### config.mk
export PLATFORM = ihp-sg13g2
export DESIGN_NAME = idli_rctl_m
export DESIGN_NICKNAME = d
export VERILOG_FILES = /design/src/rtl/idli_rctl_m.sv
export SDC_FILE = /design/constraint.sdc
export NUM_CORES = 1
export LEC_CHECK = 0
export ABC_CLOCK_PERIOD_IN_PS = 1700
export BUFFER_PORTS_ARGS = -buffer_cell sg13g2_buf_2
export CAP_MARGIN = 20
export CORE_UTILIZATION = 46
export DETAILED_ROUTE_END_ITERATION = 8
export HOLD_SLACK_MARGIN = 0.06
export PLACE_DENSITY = 0.82
export SLEW_MARGIN = 40
export SYNTH_ARGS = -nofsm -noshare
export SYNTH_HDL_FRONTEND = slang
export SYNTH_SLANG_ARGS = --single-unit
export TNS_END_PERCENT = 30
### constraint.sdc
create_clock -name i_rctl_gck -period 1.7 [get_ports i_rctl_gck]
set_clock_uncertainty 0.1 [all_clocks]
set_input_delay 0.17 -clock i_rctl_gck [delete_from_list [all_inputs] [get_ports i_rctl_gck]]
set_output_delay 0.17 -clock i_rctl_gck [all_outputs]
set_load 0.01 [all_outputs]
### src/rtl/idli_rctl_m.sv
// Register-file access controller: aligns operand/destination requests to the
// nibble phase and sequences one full rotation. Optional macro: IDLI_RCTL_ZERO_REG_EN.
module idli_rctl_m #(
  parameter int NUM_NIBBLES = 4
) (
  input  logic                           i_rctl_gck,
  input  logic                           i_rctl_rst_n,
  input  logic                           i_rctl_vld,
  output logic                           o_rctl_rdy,
  input  logic [2:0]                     i_rctl_lhs,
  input  logic [2:0]                     i_rctl_rhs,
  input  logic [2:0]                     i_rctl_dst,
  input  logic                           i_rctl_wr,
  input  logic                           i_rctl_flush,
  output logic [2:0]                     o_reg_lhs,
  output logic [2:0]                     o_reg_rhs,
  output logic [2:0]                     o_reg_wr,
  output logic                           o_reg_wr_en,
`ifdef IDLI_RCTL_ZERO_REG_EN
  output logic                           o_rctl_lhs_zero,
  output logic                           o_rctl_rhs_zero,
`endif
  output logic [$clog2(NUM_NIBBLES)-1:0] o_rctl_phase,
  output logic                           o_rctl_busy,
  output logic                           o_rctl_first,
  output logic                           o_rctl_last,
  output logic                           o_rctl_done
);

  // state  | meaning
  // IDLE   | no request held, ready to accept
  // WAIT   | request latched, waiting for the next phase 0 (flushable)
  // ACTIVE | driving the register file for one full rotation
  typedef enum logic [1:0] {ST_IDLE, ST_WAIT, ST_ACTIVE} state_t;

  localparam int PW = $clog2(NUM_NIBBLES);
  localparam logic [PW-1:0] PHASE_LAST = PW'(NUM_NIBBLES - 1);

  state_t        state_q, state_d;
  logic [PW-1:0] phase_q, phase_d;
  logic [2:0]    lat_lhs_q, lat_rhs_q, lat_dst_q;
  logic [2:0]    lat_lhs_d, lat_rhs_d, lat_dst_d;
  logic          lat_wr_q, lat_wr_d;
  logic          accept, active_d, wr_en_d;

  assign o_rctl_rdy   = (state_q == ST_IDLE) || ((state_q == ST_ACTIVE) && (phase_q == PHASE_LAST));
  assign o_rctl_phase = phase_q;

  always_comb begin
    state_d   = state_q;
    phase_d   = phase_q + PW'(1);
    accept    = i_rctl_vld && o_rctl_rdy;
    lat_lhs_d = lat_lhs_q;
    lat_rhs_d = lat_rhs_q;
    lat_dst_d = lat_dst_q;
    lat_wr_d  = lat_wr_q;
    if (accept) begin
      lat_lhs_d = i_rctl_lhs;
      lat_rhs_d = i_rctl_rhs;
      lat_dst_d = i_rctl_dst;
      lat_wr_d  = i_rctl_wr;
    end
    case (state_q)
      ST_IDLE: begin
        if (accept) state_d = (phase_q == PHASE_LAST) ? ST_ACTIVE : ST_WAIT;
      end
      ST_WAIT: begin
        if (i_rctl_flush)        state_d = ST_IDLE;
        else if (phase_d == '0)  state_d = ST_ACTIVE;
      end
      ST_ACTIVE: begin
        // Flush is ignored here so a word write is never left partial.
        if (phase_q == PHASE_LAST) state_d = accept ? ST_ACTIVE : ST_IDLE;
      end
      default: state_d = ST_IDLE;
    endcase
    active_d = (state_d == ST_ACTIVE);
`ifdef IDLI_RCTL_ZERO_REG_EN
    wr_en_d  = active_d && lat_wr_d && (lat_dst_d != 3'd0);
`else
    wr_en_d  = active_d && lat_wr_d;
`endif
  end

  always_ff @(posedge i_rctl_gck or negedge i_rctl_rst_n) begin
    if (!i_rctl_rst_n) begin
      state_q   <= ST_IDLE;
      phase_q   <= '0;
      lat_lhs_q <= '0;
      lat_rhs_q <= '0;
      lat_dst_q <= '0;
      lat_wr_q  <= 1'b0;
    end else begin
      state_q   <= state_d;
      phase_q   <= phase_d;
      lat_lhs_q <= lat_lhs_d;
      lat_rhs_q <= lat_rhs_d;
      lat_dst_q <= lat_dst_d;
      lat_wr_q  <= lat_wr_d;
    end
  end

  // Outputs are registered from next-state so they line up with the nibble they describe.
  always_ff @(posedge i_rctl_gck or negedge i_rctl_rst_n) begin
    if (!i_rctl_rst_n) begin
      o_reg_lhs    <= '0;
      o_reg_rhs    <= '0;
      o_reg_wr     <= '0;
      o_reg_wr_en  <= 1'b0;
      o_rctl_busy  <= 1'b0;
      o_rctl_first <= 1'b0;
      o_rctl_last  <= 1'b0;
      o_rctl_done  <= 1'b0;
    end else begin
      if (active_d) begin
        o_reg_lhs <= lat_lhs_d;
        o_reg_rhs <= lat_rhs_d;
        o_reg_wr  <= lat_dst_d;
      end
      o_reg_wr_en  <= wr_en_d;
      o_rctl_busy  <= active_d;
      o_rctl_first <= active_d && (phase_d == '0);
      o_rctl_last  <= active_d && (phase_d == PHASE_LAST);
      o_rctl_done  <= (state_q == ST_ACTIVE) && (phase_q == PHASE_LAST);
    end
  end

`ifdef IDLI_RCTL_ZERO_REG_EN
  always_ff @(posedge i_rctl_gck or negedge i_rctl_rst_n) begin
    if (!i_rctl_rst_n) begin
      o_rctl_lhs_zero <= 1'b0;
      o_rctl_rhs_zero <= 1'b0;
    end else begin
      o_rctl_lhs_zero <= active_d && (lat_lhs_d == 3'd0);
      o_rctl_rhs_zero <= active_d && (lat_rhs_d == 3'd0);
    end
  end
`endif

endmodule

==> key figures, run 1 <==
Outcome
  – Status: completed

Worst setup path
  – Crit. End Element: flop
  – Max stage delay on crit path: 260 ps
  – Critical Path, Cell by Cell: nand2_2, mux2_1, a21oi_2, buf_1, mux2_1
  – Reg2reg start: o_rctl_phase[0]
  – Reg-to-reg slack, setup: 380 ps
  – Reg2Reg Depth: 5
  – Crit Path Class: reg2reg
  – R2R Path End: o_reg_wr[2]
  – Cell mode on critical path: mux2_1
  – CP arrival: 1310 ps
  – CP max stage cell: dfrbpq_1
  – Critical-path maximum fanout: 7
  – Crit path required time: ~1700 ps
  – Crit path launch type: flop

Synthesis
  – Cells after Synth: just under 70
  – Sequential area share after synthesis: 69.6%
  – Yosys top cell by area: dfrbpq_1
  – Yosys reg bits: 27
  – Synthesized area per cell: 27.9 um^2
  – Synth top area share: just under 70%
  – Cell Area, Synth: 1900 um^2
  – Synth cell types: 15
  – Synth Flop Type: dfrbpq_1
  – Top cells by area, synth: dfrbpq_1 70%, mux2_1 17%, mux2_2 2.1%, inv_1 1.4%, nor3_1 1.4%
  – Synth top cells by count: 27 x dfrbpq_1, 18 x mux2_1, 5 x inv_1, 3 x nor3_1
  – Synth Warn #: 1
  – Synth Net Count: 82
  – Most common cell in the netlist: dfrbpq_1

Min path
  – Hold depth: 2
  – Hold Path End: lat_dst_q[2]
  – Hold Crit Class: in2reg
  – Worst hold path startpoint: i_rctl_dst[2]

Drt
  – Metal3 wire length: 1410 um
  – DR WL/cell: 26.4 um
  – Vias per cell: 5.76
  – Wl on Metal2: between 1000 and 1500 um
  – Metal4 routed WL: 3 um
  – Post-DRT Antenna Nets: 0
  – Drt total wl: a little under 3000 um
  – Initial DRC Count: 37
  – Routed vias: between 600 and 700
  – Drt drc: 0
  – TritonRoute pass-1 iters: 2

Pwr
  – VDD IR max: between 8 and 9 mV
  – Pwr/cell area: 731 nW/um^2
  – Pleak: 114 nW

Clock network
  – CTS tree: built
  – Inserted Clock Buffers: 5
  – CTS root buffer: buf_2
  – Postcts setup bufs: 0
  – CTS Hold Buffers Added: 0
  – Depth of the CTS H-tree: 2
  – Worst-Skew Late Latency: 190 ps
  – Clk slew on worst S/H paths: 70 ps
  – CTS-repair resized insts: 0
  – CTS Sinks: 27
  – Clk buf depth: 2

Die
  – Core Area: between 3000 and 4000 um^2
  – Die Ht: 99.3 um
  – Tap cells: 0
  – # IOs: 31
  – Row cnt: 16
  – Die area: 9850 um^2
  – Overall die width: 99.3 um
  – Starting Density: 49.2%

Global routing
  – Overflow after GRT: 0
  – Largest net degree at the start of global routing: 9
  – First-pass GRT wire length: 4550 um
  – Vias in the first global route: approximately 730
  – Initial antenna violation count: 0
  – GRT Overall Usage: 4.40%

Timing
  – Slew @ Worst Pin: 226 ps
  – Setup-failing EPs final: 0
  – Setup_tns: 0 ps
  – Fmax: 756 MHz
  – Unrepaired setup endpoints after global routing: no
  – Final worst-path cycle share: around 80%
  – Hold Slack: 73.5 ps
  – Fin. Hold Viols: 0
  – Slew margin rel.: 91.0%
  – Post-layout min period: 1320 ps
  – Max-fanout violation count: 0
  – Fin. max-slew vios: 0

Finish
  – P&R area growth vs syn: 19.0%
  – Multi-input gate area: 512 um^2
  – Share of cells above drive strength 1: 35.5%
  – Fillers: 199
  – Inserted Diodes: 0
  – Register area: ~1300 um^2
  – Fin util: just under 60%
  – Final net count: 125
  – Final Non-Filler Cells: 110

Place
  – Final GP Congestion: 0.482
  – Post-Place Cells: 102
  – DP Wirelength: 2310 um
  – Input/output buffers: 30

Job
  – Max Cap Violations: 0
## layout make-up
class / instances / share of cell area [%]
Sequential cell: 27 / 58.5
Multi-Input combinational cell: 34 / 22.6
Timing Repair Buffer: 38 / 15.4
Clock buffer: 5 / 2.01
Inverter: 5 / 1.20
Clock inverter: 1 / 0.241
## registers in the layout, summed over array words and instances (netlist names)
signal	flops
lat_wr_q	1
lat_rhs_q	3
o_reg_wr	3
o_reg_lhs	3
o_reg_wr_en	1
o_reg_rhs	3
o_rctl_busy	1
lat_dst_q	3
o_rctl_phase	2
o_rctl_last	1
state_q	1
o_rctl_done	1
o_rctl_first	1
lat_lhs_q	3
## report_power, final
part	switching [W]	internal, W
clock	0.000117	0.0000609
combinational	0.000130	0.000195
sequential	0.0000540	0.00110
## stage by stage
step	power (W)	instance area (um^2)	worst slack, ps
after floorplan	0.00135	1900	608
after global placement	0.00149	2180	445
after detailed placement	0.00150	2180	370
after CTS	0.00167	2230	359
after global routing	0.00172	2260	276
final	0.00165	2260	378
## cell families (layout without fill, tap and decap cells)
logic type | Yosys count | in the layout | share of synthesized area [%]
simple gates | 8 | 8 | 3.92
compound gates | 5 | 5 | 2.96
xor+xnor | 1 | 1 | 0.764
flops | 27 | 27 | 69.6
mux | 20 | 20 | 19.3
buf+inv | 7 | 49 | 3.44
## worst max-delay path, delay by kind of cell, from the launching register on
kind | cells | cell delay, ps
simple gates | 1 | 120
compound gates | 1 | 160
flops | 1 | 260
mux | 2 | 360
buf+inv | 1 | 220
## worst max-delay path by stage
stage | cells past startpoint | to | start | slack, ps
CTS | 5 | o_reg_wr[2] | o_rctl_phase[0] | 360
global placement | 5 | o_reg_wr[2] | o_rctl_phase[0] | 450
floorplan | 5 | o_reg_wr[0] | o_rctl_phase[0] | 610
global route | 5 | o_reg_wr[2] | o_rctl_phase[0] | 280
detailed placement | 5 | o_reg_wr[2] | o_rctl_phase[0] | 370
finish | 5 | o_reg_wr[2] | o_rctl_phase[0] | 380
## placed cells by master, fill, tap and decap left out
| cell type | count |
|---|---|
| buf_2 | 35 |
| dfrbpq_1 | 27 |
| mux2_1 | 18 |
| inv_1 | 6 |
| buf_1 | 6 |
| nor3_1 | 3 |
| a21oi_1 | 2 |
| nand2b_1 | 2 |
| nor2b_1 | 2 |
| mux2_2 | 2 |
| dlygate4sd3_1 | 2 |
| nand2_2 | 1 |
| a221oi_1 | 1 |
| o21ai_1 | 1 |
| a21oi_2 | 1 |
| xor2_1 | 1 |
## routing by layer
layer | GRT usage [%] | vias to the layer above | part of all wire (%)
Metal5 | 0 | - | 0
Metal3 | 7.59 | 2 | 48
Metal4 | 0 | 0 | 0.10
Metal1 | - | 339 | -
Metal2 | 10.3 | 293 | 52
(Power assumes the default switching activity.)
==> run 2: changes to the inputs <==
--- a/config.mk
+++ b/config.mk
@@ -5,13 +5,14 @@
 export SDC_FILE = /design/constraint.sdc
 export NUM_CORES = 1
 export LEC_CHECK = 0
-export ABC_CLOCK_PERIOD_IN_PS = 1700
+export ABC_AREA = 1
+export ABC_CLOCK_PERIOD_IN_PS = 1200
 export BUFFER_PORTS_ARGS = -buffer_cell sg13g2_buf_2
 export CAP_MARGIN = 20
 export CORE_UTILIZATION = 46
 export DETAILED_ROUTE_END_ITERATION = 8
 export HOLD_SLACK_MARGIN = 0.06
-export PLACE_DENSITY = 0.82
+export PLACE_DENSITY = 0.85
 export SLEW_MARGIN = 40
 export SYNTH_ARGS = -nofsm -noshare
 export SYNTH_HDL_FRONTEND = slang
==> constraint.sdc (replaced) <==
create_clock -name i_rctl_gck -period 1.2 [get_ports i_rctl_gck]
set_clock_uncertainty 0.1 [all_clocks]
set_input_delay 0.12 -clock i_rctl_gck [delete_from_list [all_inputs] [get_ports i_rctl_gck]]
set_output_delay 0.12 -clock i_rctl_gck [all_outputs]
set_load 0.01 [all_outputs]
==> key figures, run 2 <==
Drt
  – Post-DRT Antenna Nets: 0
  – Drt drc: 0
  – Vias per cell: between 5 and 6
  – Drt total wl: 3590 um
  – TritonRoute pass-1 iters: 4
  – DR WL/cell: about 21 um
  – Routed vias: 892
  – Initial DRC Count: 50

Place
  – DP Wirelength: 2680 um
  – Pre-CTS WS: 35.6 ps
  – Input/output buffers: 30
  – Post-Place Cells: 147
  – Final GP Congestion: 0.497

Worst setup path
  – Crit. End Element: flop
  – Critical-path maximum fanout: 6
  – Crit Path Class: reg2reg
  – Crit path launch type: flop
  – CP arrival: 1150 ps
  – Reg2Reg Depth: 8
  – Crit path required time: about 1200 ps

Pwr
  – Pleak: about 120 nW
  – VDD IR max: 22.7 mV
  – Pwr/cell area: approximately 1000 nW/um^2

Finish
  – Share of cells above drive strength 1: 32.5%
  – Final Non-Filler Cells: 169
  – Most common cell after layout, fill and taps aside: buf_2
  – Inserted Diodes: 0
  – Fillers: 204
  – Fin util: 62.8%
  – Final net count: around 180
  – P&R area growth vs syn: 31.6%
  – Most frequent cells in the layout: 39 x buf_2, 26 x dfrbpq_1, 22 x nand2_1

Clock network
  – Clk slew on worst S/H paths: 70 ps
  – Depth of the CTS H-tree: 2
  – CTS tree: built
  – Worst-Skew Late Latency: about 200 ps
  – Clk buf depth: 2
  – CTS Sinks: 27
  – Inserted Clock Buffers: 5
  – CTS root buffer: buf_2

Die
  – Row cnt: 17
  – Die Ht: just over 100 um
  – # IOs: 31
  – Starting Density: between 40% and 50%
  – Core Area: ~4200 um^2
  – Overall die width: 101 um
  – Die area: 10200 um^2
  – Tap cells: 0

Synthesis
  – Synth top cells by count: 27 x dfrbpq_1, 22 x nand2_1, 16 x inv_1, 12 x nand2_2, 10 x nand3_1
  – Top cells by area, synth: dfrbpq_1 66%, nand2_1 8.0%, nand2_2 6.5%, nand3_1 4.5%, inv_1 4.3%
  – Synth Warn #: 1
  – Cell Area, Synth: 2000 um^2
  – Synthesized area per cell: approximately 19 um^2
  – Yosys top cell by area: dfrbpq_1
  – Yosys reg bits: 27
  – Synth Net Count: about 120
  – Most common cell in the netlist: dfrbpq_1
  – Cells after Synth: 107
  – Synth cell types: 15
  – Synth Flop Type: dfrbpq_1
  – Sequential area share after synthesis: 66.0%
  – Synth top area share: between 60% and 70%

Global routing
  – Vias in the first global route: around 910
  – Largest net degree at the start of global routing: 9
  – GRT Overall Usage: between 5 and 6%
  – Initial antenna violation count: 0
  – Overflow after GRT: 0
  – First-pass GRT wire length: 5540 um

Timing
  – Fin. max-slew vios: 0
  – Unrepaired setup endpoints after global routing: yes
  – Post-layout min period: 1160 ps
  – Final worst-path cycle share: 96.9%
  – Slew margin rel.: 90.7%
  – Setup_tns: 0 ps
  – Max-fanout violation count: 0
  – Final worst slack: 36.7 ps
  – Slew @ Worst Pin: between 200 and 250 ps
  – Fmax: about 860 MHz
  – Fin. Hold Viols: 0
  – Setup-failing EPs final: 0

Min path
  – Hold Crit Class: in2reg
  – Hold depth: 5

Outcome
  – Status: completed

Job
  – Max Cap Violations: 0
[run 2: changes by cell type after synthesis, moves of 8 or more]
cell     previous run  this run
nand2_1             0        22
o21ai_1             1         9
inv_1               5        16
nand3_1             0        10
nand2_2             1        12
mux2_1             18         1
[run 2: metrics by stage]
stage | hold WS, ps | cell area (um^2) | total power (W)
final | 102 | 2640 | 0.00273
after floorplan | 117 | 2000 | 0.00214
after global placement | 178 | 2350 | 0.00240
after detailed placement | 177 | 2350 | 0.00243
after global routing | 93.7 | 2640 | 0.00286
after CTS | 81.2 | 2590 | 0.00270
[run 2: worst max-delay path, cell delays in order (launching register included)]
cell and delay (ps):
dfrbpq_2 210, nand2_2 80, nand2_2 50, nand3_1 90
buf_2 120, buf_2 100, o21ai_1 150, nand3_1 100
nand2_1 60
[run 2: area by class of cell]
cell class / count / area [um^2] / area share (%)
Clock inverter: 1 / 5.44 / 0.206
Clock buffer: 5 / 45.4 / 1.72
Multi-Input combinational cell: 61 / 561 / 21.3
Timing Repair Buffer: 59 / 613 / 23.3
Inverter: 16 / 87.1 / 3.30
Sequential cell: 27 / 1320 / 50.2
[run 2: final timing paths]
path | endpoint | slack (ps) | from
max | o_reg_rhs[2] | 40 | o_rctl_phase[0]
min | o_rctl_first | 100 | i_rctl_vld
max reg2reg | o_reg_rhs[2] | 40 | o_rctl_phase[0]
min reg2reg | o_reg_lhs[0] | 200 | o_reg_lhs[0]
max in group asynchronous | o_rctl_first | 280 | i_rctl_rst_n
min in group asynchronous | o_reg_wr[2] | 410 | i_rctl_rst_n
[run 2: report_power, final]
group          total, W  switching [W]  internal [W]
clock network  0.000257       0.000171     0.0000864
logic          0.000733       0.000399      0.000334
registers       0.00174      0.0000950       0.00165
[run 2: timing repair]
action / in CTS / in global routing
setup buffers: 0 / 4
hold endpoints to repair: 16 / 0
setup endpoints to repair: 0 / 12
hold buffers: 12 / 0
gates resized for setup: 0 / 5
[run 2: routing by layer]
layer	wire, um	global-route usage, %	part of all wire (%)
Metal2	1960	12.5	54
Metal4	54	0.0945	1.5
Metal5	0	0	0
Metal3	1580	8.02	44
[run 2: cell families after synthesis]
group / Yosys count / synth area share, %
XOR/XNOR: 1 / 0.725
AO/OA/AOI/OAI: 11 / 4.98
buffers and inverters: 19 / 5.98
flip-flops: 27 / 66.0
multiplexers: 1 / 0.906
AND/OR/NAND/NOR: 48 / 21.4
==> run 3: changes to the inputs <==
--- a/config.mk
+++ b/config.mk
@@ -6,13 +6,14 @@
 export NUM_CORES = 1
 export LEC_CHECK = 0
 export ABC_AREA = 1
-export ABC_CLOCK_PERIOD_IN_PS = 1200
+export ABC_CLOCK_PERIOD_IN_PS = 1300
 export BUFFER_PORTS_ARGS = -buffer_cell sg13g2_buf_2
 export CAP_MARGIN = 20
 export CORE_UTILIZATION = 46
 export DETAILED_ROUTE_END_ITERATION = 8
 export HOLD_SLACK_MARGIN = 0.06
-export PLACE_DENSITY = 0.85
+export PLACE_DENSITY = 0.82
+export REMOVE_ABC_BUFFERS = 1
 export SLEW_MARGIN = 40
 export SYNTH_ARGS = -nofsm -noshare
 export SYNTH_HDL_FRONTEND = slang
==> constraint.sdc (replaced) <==
create_clock -name i_rctl_gck -period 1.3 [get_ports i_rctl_gck]
set_clock_uncertainty 0.1 [all_clocks]
set_input_delay 0.13 -clock i_rctl_gck [delete_from_list [all_inputs] [get_ports i_rctl_gck]]
set_output_delay 0.13 -clock i_rctl_gck [all_outputs]
set_load 0.01 [all_outputs]
==> key figures, run 3 (synthesis gave the netlist of run 2 again) <==
Outcome
  – Status: completed

Drt
  – DR WL/cell: 21.0 um
  – Wl on Metal2: 1990 um
  – Routed vias: 883
  – Initial DRC Count: 47
  – Post-DRT Antenna Nets: 0
  – Drt total wl: 3570 um
  – TritonRoute pass-1 iters: 4
  – Vias per cell: 5.19
  – Highest routed layer: Metal4
  – Metal4 routed WL: between 90 and 100 um
  – Metal3 wire length: 1490 um
  – Drt drc: 0

Die
  – Starting Density: 47.8%
  – Row cnt: 17
  – Tap cells: 0
  – Die Ht: 101 um
  – Die area: 10200 um^2
  – # IOs: 31
  – Core Area: 4190 um^2
  – Overall die width: 101 um

Finish
  – Most common cell after layout, fill and taps aside: buf_2
  – Inserted Diodes: 0
  – Multi-input gate area: about 560 um^2
  – Register area: roughly 1300 um^2
  – Fillers: 226
  – P&R area growth vs syn: 30.9%
  – Most frequent cells in the layout: 39 x buf_2, 25 x dfrbpq_1, 22 x nand2_1
  – Final net count: 185
  – Share of cells above drive strength 1: a little under a third

Global routing
  – Overflow after GRT: 0
  – Largest net degree at the start of global routing: 9
  – GRT Overall Usage: around 5.0%
  – Initial antenna violation count: 0
  – Vias in the first global route: just over 900
  – First-pass GRT wire length: 5700 um

Worst setup path
  – Critical Path, Cell by Cell: dlygate4sd3_1, buf_2, nand3b_1, nand2_1, buf_1, nand3_1, nand2_1
  – Cell mode on critical path: nand2_1
  – Max stage delay on crit path: approximately 360 ps
  – Crit path required time: 1280 ps
  – Crit path launch type: input pin
  – Crit Path Class: in2reg
  – CP arrival: 1210 ps
  – Crit. End Element: flop
  – Critical-path maximum fanout: 6
  – CP max stage cell: dlygate4sd3_1

Pwr
  – P_int: 0.00189 W
  – Flop pwr share: 64.7%
  – VDD IR max: about 11 mV
  – Sw power: between 0.0005 and 0.0006 W
  – Clk pwr share: 9.5%
  – Pleak: 113 nW
  – Switching share of power: roughly a quarter
  – Pwr/cell area: 949 nW/um^2
  – Combinational group share of total power: 25.8%

Clock network
  – Worst-Skew Late Latency: 200 ps
  – Depth of the CTS H-tree: 2
  – CTS tree: built
  – Inserted Clock Buffers: 5
  – Clk buf depth: 2
  – Clk slew on worst S/H paths: roughly 70 ps
  – CTS Sinks: 27
  – CTS root buffer: buf_2

Timing
  – Hold Slack: 95.9 ps
  – Fin. Hold Viols: 0
  – Final worst slack: 75.4 ps
  – Post-layout min period: 1220 ps
  – Slew margin rel.: 92.1%
  – Max-fanout violation count: 0
  – Fmax: 817 MHz
  – Fin. max-slew vios: 0
  – Slew @ Worst Pin: 197 ps
  – Final worst-path cycle share: 94.2%
  – Setup-failing EPs final: 0

Place
  – DP Wirelength: approximately 2800 um
  – Pre-CTS WS: 15.6 ps
  – Final GP Congestion: about 0.50
  – Input/output buffers: 30

Job
  – Max Cap Violations: 0

Min path
  – Hold Crit Class: in2reg
[run 3: cell types whose count changed in the layout (fill, tap and decap cells not counted)]
cell	change
buf_1	+4
dfrbpq_2	+1
dlygate4sd3_1	-1
dfrbpq_1	-1
buf_4	-2
[run 3: final timing paths]
check | startpoint | end | slack (ps) | cells past startpoint
setup / recovery | i_rctl_flush | o_reg_wr[0] | 80 | 7
hold / removal | i_rctl_vld | o_rctl_first | 100 | 5
setup reg to reg | o_rctl_phase[0] | o_reg_wr[0] | 110 | 8
hold reg to reg | o_reg_lhs[1] | o_reg_lhs[1] | 200 | 2
max in group asynchronous | i_rctl_rst_n | o_rctl_busy | 430 | 3
min in group asynchronous | i_rctl_rst_n | o_reg_lhs[0] | 410 | 2
[run 3: per-stage QoR]
| step | instance area (um^2) | power (W) | setup TNS, ps | cells | util, % |
|---|---|---|---|---|---|
| floorplan | 1970 | 0.00195 | -3220 | 104 | - |
| global placement | 2330 | 0.00220 | 0 | 146 | 55.6 |
| detailed placement | 2330 | 0.00224 | 0 | 146 | 55.6 |
| CTS | 2570 | 0.00249 | 0 | 163 | 61.2 |
| global route | 2620 | 0.00261 | -5.29 | 170 | 62.5 |
| finish | 2620 | 0.00249 | 0 | 170 | 62.5 |
[run 3: layout make-up]
| cell class | instances | share of cell area (%) |
|---|---|---|
| inverter | 16 | 3.32 |
| timing repair buffer | 60 | 22.8 |
| clock inverter | 1 | 0.208 |
| clock buffer | 5 | 1.73 |
| multi-input combinational | 61 | 21.4 |
| sequential | 27 | 50.6 |
[run 3: worst max-delay path: cells and delay by family]
family | cells | cell delay (ps)
and+or+nand+nor | 4 | 490
buffers and inverters | 3 | 600
[run 3: what timing repair did]
| action | 4_1_cts | 5_1_grt |
|---|---|---|
| setup buffers | 0 | 7 |
| endpoints found under the setup margin | 4 | 9 |
| pin swaps | 0 | 4 |
| hold endpoints to repair | 13 | 0 |
| hold buffers | 11 | 0 |
| gates resized for setup | 2 | 2 |
[run 3: routing by layer]
layer / global-route usage (%) / up-vias
Metal1: - / 481
Metal2: 13.4 / 382
Metal3: 7.33 / 20
Metal4: 0 / 0
Metal5: 0 / -
[run 3: power by group through the flow]
stage                     Clock, W  Combinational [W]  Sequential (W)
after CTS                 0.000242           0.000633         0.00161
after detailed placement         0           0.000605         0.00164
after global routing      0.000266           0.000718         0.00163
final                     0.000237           0.000641         0.00161
after global placement           0           0.000580         0.00162
after floorplan                  0           0.000306         0.00165
